===== config.mk =====
export PLATFORM = ihp-sg13g2
export DESIGN_NAME = escritor_quadro_flat
export DESIGN_NICKNAME = d
export VERILOG_FILES = /design/src/rtl/escritor_quadro_if.sv /design/src/rtl/escritor_quadro.sv /design/src/flat_wrapper.sv
export SDC_FILE = /design/constraint.sdc
export NUM_CORES = 1
export LEC_CHECK = 0
export ABC_AREA = 1
export BUFFER_PORTS_ARGS = -buffer_cell sg13g2_buf_2
export CAP_MARGIN = 20
export CORE_ASPECT_RATIO = 1.4
export CORE_MARGIN = 22
export CORE_UTILIZATION = 58
export DETAILED_ROUTE_END_ITERATION = 8
export GPL_TIMING_DRIVEN = 0
export PLACE_DENSITY = 0.88
export SLEW_MARGIN = 10
export SYNTH_ARGS = -nofsm -noshare
export SYNTH_HDL_FRONTEND = slang
export SYNTH_SLANG_ARGS = --single-unit
export TNS_END_PERCENT = 20

===== constraint.sdc =====
create_clock -name clk -period 2.9 [get_ports clk]
set_input_delay 0.29 -clock clk [delete_from_list [all_inputs] [get_ports clk]]
set_output_delay 0.29 -clock clk [all_outputs]
set_load 0.02 [all_outputs]

===== src/rtl/escritor_quadro_if.sv =====
// Custom-instruction command bus between the processor and the frame writer.
// The processor drives a command word, a payload and a one-cycle start strobe.
// The writer answers with a one-cycle done pulse and a result word.
interface escritor_quadro_if;
  logic [31:0] dataa;
  logic [31:0] datab;
  logic        start;
  logic [31:0] result;
  logic        done;

  modport master (
    output dataa,
    output datab,
    output start,
    input  result,
    input  done
  );

  modport slave (
    input  dataa,
    input  datab,
    input  start,
    output result,
    output done
  );
endinterface


===== src/rtl/escritor_quadro.sv =====
// Writer side of the 64x64 1-bit frame RAM used by the VGA scan-out.
// Turns custom-instruction commands into RAM write cycles:
//   opcode 0 PIXEL : one write of datab[0] at the given address
//   opcode 1 WORD  : WORD_BITS writes of datab[i] at addr+i (wrapping)
//   opcode 2 FILL  : datab[0] written to every address, 0 upwards
//   opcode 3 ID    : no writes, returns ID_VALUE
//   others         : no writes, returns all ones
// Write opcodes return the number of writes issued.
module escritor_quadro #(
  parameter int          ADDR_WIDTH = 12,
  parameter int          WORD_BITS  = 32,
  parameter logic [31:0] ID_VALUE   = 32'h5646_0040
) (
  input  logic                  clk,
  input  logic                  reset,
  escritor_quadro_if.slave      cmd,
  output logic                  wren,
  output logic                  data,
  output logic [ADDR_WIDTH-1:0] wraddress
);

  localparam int TOTAL_W = ADDR_WIDTH + 1;
  localparam int IDX_W   = $clog2(WORD_BITS);

  localparam logic [3:0] OP_PIXEL = 4'd0;
  localparam logic [3:0] OP_WORD  = 4'd1;
  localparam logic [3:0] OP_FILL  = 4'd2;
  localparam logic [3:0] OP_ID    = 4'd3;

  typedef enum logic [1:0] {
    IDLE   = 2'd0,
    WRITE  = 2'd1,
    FINISH = 2'd2
  } state_t;

  state_t                 state_r, state_nxt_s;
  logic [ADDR_WIDTH-1:0]  cnt_r, cnt_nxt_s;
  logic [IDX_W-1:0]       idx_r, idx_nxt_s;
  logic [WORD_BITS-1:0]   payload_r, payload_nxt_s;
  logic [TOTAL_W-1:0]     total_r, total_nxt_s;
  logic                   wren_r, wren_nxt_s;
  logic                   data_r, data_nxt_s;
  logic [ADDR_WIDTH-1:0]  wraddress_r, wraddress_nxt_s;
  logic                   done_r, done_nxt_s;
  logic [31:0]            result_r, result_nxt_s;

  logic [3:0]             opcode_s;
  logic [ADDR_WIDTH-1:0]  cmd_addr_s;
  logic [TOTAL_W-1:0]     n_writes_s;
  logic                   unused_dataa_s;

  assign opcode_s       = cmd.dataa[31:28];
  assign cmd_addr_s     = cmd.dataa[ADDR_WIDTH-1:0];
  // Bits between the opcode and the address carry no meaning.
  assign unused_dataa_s = ^cmd.dataa[27:ADDR_WIDTH];

  // Number of RAM writes the incoming opcode will issue (zero for non-write opcodes).
  always_comb begin
    n_writes_s = '0;
    case (opcode_s)
      OP_PIXEL: n_writes_s = TOTAL_W'(1);
      OP_WORD:  n_writes_s = TOTAL_W'(WORD_BITS);
      OP_FILL:  n_writes_s = TOTAL_W'(1) << ADDR_WIDTH;
      default:  n_writes_s = '0;
    endcase
  end

  // Next-state and next-output logic; every register holds unless a state says otherwise.
  always_comb begin
    state_nxt_s     = state_r;
    cnt_nxt_s       = cnt_r;
    idx_nxt_s       = idx_r;
    payload_nxt_s   = payload_r;
    total_nxt_s     = total_r;
    wren_nxt_s      = 1'b0;
    data_nxt_s      = data_r;
    wraddress_nxt_s = wraddress_r;
    done_nxt_s      = 1'b0;
    result_nxt_s    = result_r;

    case (state_r)
      IDLE: begin
        if (cmd.start) begin
          case (opcode_s)
            OP_PIXEL, OP_WORD, OP_FILL: begin
              // First write is presented right away; counter tracks the remaining ones.
              state_nxt_s     = WRITE;
              total_nxt_s     = n_writes_s;
              cnt_nxt_s       = ADDR_WIDTH'(n_writes_s - TOTAL_W'(1));
              idx_nxt_s       = IDX_W'(1);
              payload_nxt_s   = (opcode_s == OP_FILL) ? {WORD_BITS{cmd.datab[0]}}
                                                      : cmd.datab[WORD_BITS-1:0];
              wraddress_nxt_s = (opcode_s == OP_FILL) ? '0 : cmd_addr_s;
              data_nxt_s      = cmd.datab[0];
              wren_nxt_s      = 1'b1;
            end
            OP_ID: begin
              state_nxt_s  = FINISH;
              done_nxt_s   = 1'b1;
              result_nxt_s = ID_VALUE;
            end
            default: begin
              state_nxt_s  = FINISH;
              done_nxt_s   = 1'b1;
              result_nxt_s = 32'hFFFF_FFFF;
            end
          endcase
        end else begin
          state_nxt_s = IDLE;
        end
      end

      WRITE: begin
        if (cnt_r == '0) begin
          // Last write was on the RAM port this cycle; report the write count.
          state_nxt_s  = FINISH;
          done_nxt_s   = 1'b1;
          result_nxt_s = 32'(total_r);
        end else begin
          cnt_nxt_s       = cnt_r - ADDR_WIDTH'(1);
          wren_nxt_s      = 1'b1;
          wraddress_nxt_s = wraddress_r + ADDR_WIDTH'(1);
          data_nxt_s      = payload_r[idx_r];
          idx_nxt_s       = idx_r + IDX_W'(1);
        end
      end

      FINISH: begin
        state_nxt_s = IDLE;
      end

      default: begin
        state_nxt_s = IDLE;
      end
    endcase
  end

  // FSM state register.
  always_ff @(posedge clk or negedge reset) begin
    if (!reset) begin
      state_r <= IDLE;
    end else begin
      state_r <= state_nxt_s;
    end
  end

  // Datapath and output registers; reset aborts any command in flight.
  always_ff @(posedge clk or negedge reset) begin
    if (!reset) begin
      cnt_r       <= '0;
      idx_r       <= '0;
      payload_r   <= '0;
      total_r     <= '0;
      wren_r      <= 1'b0;
      data_r      <= 1'b0;
      wraddress_r <= '0;
      done_r      <= 1'b0;
      result_r    <= 32'h0000_0000;
    end else begin
      cnt_r       <= cnt_nxt_s;
      idx_r       <= idx_nxt_s;
      payload_r   <= payload_nxt_s;
      total_r     <= total_nxt_s;
      wren_r      <= wren_nxt_s;
      data_r      <= data_nxt_s;
      wraddress_r <= wraddress_nxt_s;
      done_r      <= done_nxt_s;
      result_r    <= result_nxt_s;
    end
  end

  assign wren       = wren_r;
  assign data       = data_r;
  assign wraddress  = wraddress_r;
  assign cmd.done   = done_r;
  assign cmd.result = result_r;

endmodule


===== src/flat_wrapper.sv =====
// flat-port wrapper written by rule: the top's interface ports become plain ports
module escritor_quadro_flat 
#(
  parameter int          ADDR_WIDTH = 12,
  parameter int          WORD_BITS  = 32,
  parameter logic [31:0] ID_VALUE   = 32'h5646_0040
)
  (clk, reset, wren, data, wraddress, cmd_dataa, cmd_datab, cmd_start, cmd_result, cmd_done);
  escritor_quadro_if cmd_i ();
  input  logic clk;
  input  logic reset;
  output logic wren;
  output logic data;
  output logic [ADDR_WIDTH-1:0] wraddress;
  input wire logic [$bits(cmd_i.dataa)-1:0] cmd_dataa;
  input wire logic [$bits(cmd_i.datab)-1:0] cmd_datab;
  input wire logic [$bits(cmd_i.start)-1:0] cmd_start;
  output wire logic [$bits(cmd_i.result)-1:0] cmd_result;
  output wire logic [$bits(cmd_i.done)-1:0] cmd_done;
  assign cmd_i.dataa = cmd_dataa;
  assign cmd_i.datab = cmd_datab;
  assign cmd_i.start = cmd_start;
  assign cmd_result = cmd_i.result;
  assign cmd_done = cmd_i.done;
  escritor_quadro #(.ADDR_WIDTH(ADDR_WIDTH), .WORD_BITS(WORD_BITS), .ID_VALUE(ID_VALUE)) u_core (.clk(clk), .reset(reset), .cmd(cmd_i), .wren(wren), .data(data), .wraddress(wraddress));
endmodule

==> results_dict.tcl <==
set metrics [dict create \
    outcome "finished with violations" \
    violations "fanout limit" \
    design.core.area_um2 12000 \
    syn2layout_area_growth_pct 22.3 \
    place.detailed.hpwl_mm 13.5 \
    syn_inst 486 \
    postCtsSetupRepairBufs 0 \
    synth_cell_types 30 \
    wire_length_of_the_first_global_routing_pass_mm 26.0 \
    final_util 0.728 \
    power_density_cells_nw_per_um2 234 \
    pwr-share-seq 0.634 \
    rsz0062_at_grt "false" \
    nNetsFinal 709 \
    yosys_warnings 1 \
    criticalPathCategory "flip-flop to flip-flop" \
    die_extent_in_x_um 138 \
    worst_slew_pin_slew_ns 0.285 \
    tns_ns 0 \
    drt_iter0_drc 244 \
    first_global_vias 3804 \
    synthesis.area_um2 7160 \
    p_sw_frac 0.148 \
    floorplan.io_pins 114 \
    io_buffers 97 \
    timing_limited_maximum_frequency_mhz 493 \
    final-hold-violation-count 0 \
    syn_nets 553 \
    crit_chain "inv_2, nand3b_1, nor3_1, nand3_1, nand2_2, buf_1, nand2_2, inv_4, buf_1, buf_8, buf_1, a22oi_1, o21ai_1" \
    cts_tree "done" \
    synth.yosys.seq_area_share 0.507 \
    internal_power_mw 1.75 \
    drive_gt1_frac 0.224 \
    grt_antenna_before_repair 0 \
    setup_viol 0 \
    syn-mean-instance-area_um2 14.7 \
    buffer_levels_on_the_longest_clock_path 2 \
    route.final.wire_length_mm 17.0 \
    critPathRequiredTime_ns 3.10 \
    number_of_buffers_inserted_during_clock_tree_synthesis 17 \
    gpl.final_weighted_congestion 0.583 \
    power.share.clock 0.339 \
    vias_per_inst 6.13 \
    floorplan.die_area_um2 24200 \
    cts_num_sinks 74 \
    final_max_slew_viol_count 0 \
    max_cap_violations 0 \
    detailroute.via_count 3962 \
    grt_util_all_layers 0.0969 \
    cts_hold_buffers 0 \
    htreeDepth 4 \
    fin_crit_sh 0.700 \
    insertedDiodeCount 0 \
    max_fanout_violation_count 1 \
    end_kind "flip-flop" \
    timing.critical_path.arrival_ns 2.23 \
    crit_fanout 8 \
    drt_pass1_iterations 5 \
    ir_drop_worst_case_vdd_uv 7300 \
    grt.overflow.total 0 \
    worst_setup_path_start_kind "flip-flop" \
    clock_tree.root_cell "buf_4" \
    switchingPower_mw 0.303 \
    slowest_stage "nand2_2" \
    fin_total_pwr_mw 2.05 \
    ant_nets 0 \
    critical_path.most_common_cell "buf_1" \
    critical-path-max-stage-delay_ns 0.24 \
    post_cts_resize_count 0 \
    worst_hold_path_type "input port to flip-flop" \
    route.detailed.drc 0 \
    synth.ff_latch_count 74 \
    cts.reportedPaths.clkPinSlew_ns 0.03 \
    initial_core_util 0.595 \
    rows 34 \
    grt_max_degree 17 \
    die-height_um 175 \
    worst_clock_skew_ns 0.00486 \
    tap_cells 0 \
    clkLatencyLatePin_ns 0.34 \
    power.share.combinational 0.028 \
    detail_route.wl_per_cell_um 26.3 \
    min_period_ns 2.03 \
    slew-limit-headroom 0.886 \
    leakage_nw 272 \
]
## final timing paths
| path | from | to | slack [ns] | depth (start not counted) |
|---|---|---|---|---|
| hold / removal | cmd_datab[20] | u_core.payload_r[20] | 0.13 | 3 |
| setup / recovery | u_core.cnt_r[6] | u_core.wraddress[7] | 0.87 | 13 |
| min in group asynchronous | reset | u_core.wraddress[9] | 0.31 | 2 |
| hold reg to reg | u_core.data | u_core.data | 0.30 | 2 |
| setup reg to reg | u_core.cnt_r[6] | u_core.wraddress[7] | 0.87 | 13 |
| max in group asynchronous | reset | u_core.payload_r[30] | 2.02 | 4 |
## cells in the mapped netlist (all sizes together)
master | instances | area share
nand3 | 19 | 0.024
nor2 | 26 | 0.028
nand2 | 67 | 0.072
a21o | 5 | 0.0089
nand3b | 1 | 0.0018
mux2 | 3 | 0.0076
nor3 | 11 | 0.019
nor4 | 1 | 0.0015
buf | 46 | 0.055
nor2b | 12 | 0.015
a21oi | 38 | 0.050
and3 | 1 | 0.0018
xor2 | 4 | 0.0081
xnor2 | 3 | 0.0061
dfrbpq | 74 | 0.51
a22oi | 27 | 0.041
inv | 72 | 0.057
o21ai | 59 | 0.075
nand2b | 9 | 0.011
and2 | 4 | 0.0051
nand4 | 4 | 0.0061
## critical path, delay by kind of cell, from the launching register on
family          cells  cell delay [ns]
compound gates      2             0.17
flops               1             0.18
simple gates        5             0.69
buf+inv             6             0.84
## state kept, by name, summed over array words and instances (netlist names)
| register | count |
|---|---|
| u_core.state_r | 2 |
| u_core.wraddress | 12 |
| u_core.cnt_r | 12 |
| u_core.data | 1 |
| u_core.total_r | 3 |
| u_core.cmd.result | 5 |
| u_core.idx_r | 5 |
| u_core.payload_r | 32 |
| u_core.cmd.done | 1 |
| u_core.wren | 1 |
## power by group through the flow
stage	clock, mW	combinational, mW	sequential, mW
2_1_floorplan	0	0.0130	1.31
3_3_place_gp	0	0.0497	1.31
3_5_place_dp	0	0.0564	1.31
4_1_cts	0.697	0.0567	1.30
5_1_grt	0.735	0.0620	1.30
6_report	0.694	0.0567	1.30
## routing by layer
layer | track usage | wire [um] | up-vias
Metal2 | 0.271 | 9050 | 1785
Metal3 | 0.128 | 6610 | 218
Metal4 | 0.00833 | 1350 | 2
Metal1 | - | - | 1957
Metal5 | 0 | 7 | -
## cell type report
type,instances,area (um^2)
Multi-Input combinational cell,294,2730
Buffer,46,392
Timing Repair Buffer,137,1170
Sequential cell,74,3630
Clock buffer,17,392
Clock inverter,6,32.7
Fill cell,525,3280
Inverter,72,406
## kinds of logic (layout without fill, tap and decap cells)
family                    Yosys count  in the layout  synth area share
AOI/OAI and AO/OA                 129            129             0.174
xor gates and xnor gates            7              7            0.0142
buffers and inverters             118            278             0.112
DFF                                74             74             0.507
muxes                               3              3           0.00761
and+or+nand+nor                   155            155             0.186
## metrics by stage
| step | hold slack (ns) | cell area (um^2) | setup slack [ns] | std cells |
|---|---|---|---|---|
| floorplan | 0.269 | 7160 | 1.65 | 486 |
| global placement | 0.281 | 8040 | 1.42 | 583 |
| detailed placement | 0.283 | 8330 | 0.934 | 623 |
| CTS | 0.111 | 8750 | 0.927 | 646 |
| global route | 0.112 | 8750 | 0.743 | 646 |
| finish | 0.125 | 8750 | 0.871 | 646 |
## layout by cell type, fill, tap and decap left out, types with 5 or more instances in the layout
| cell | n |
|---|---|
| inv_2 | 5 |
| buf_2 | 99 |
| inv_1 | 72 |
| a21o_1 | 5 |
| nor2b_1 | 12 |
| a21oi_1 | 36 |
| nor3_2 | 5 |
| buf_8 | 18 |
| nor2_1 | 23 |
| a22oi_1 | 27 |
| buf_1 | 79 |
| nand2_2 | 8 |
| o21ai_1 | 59 |
| dfrbpq_1 | 74 |
| nand2_1 | 59 |
| nand3_1 | 19 |
| nand2b_1 | 9 |
| nor3_1 | 6 |
Power figures use the tool's default switching activity.
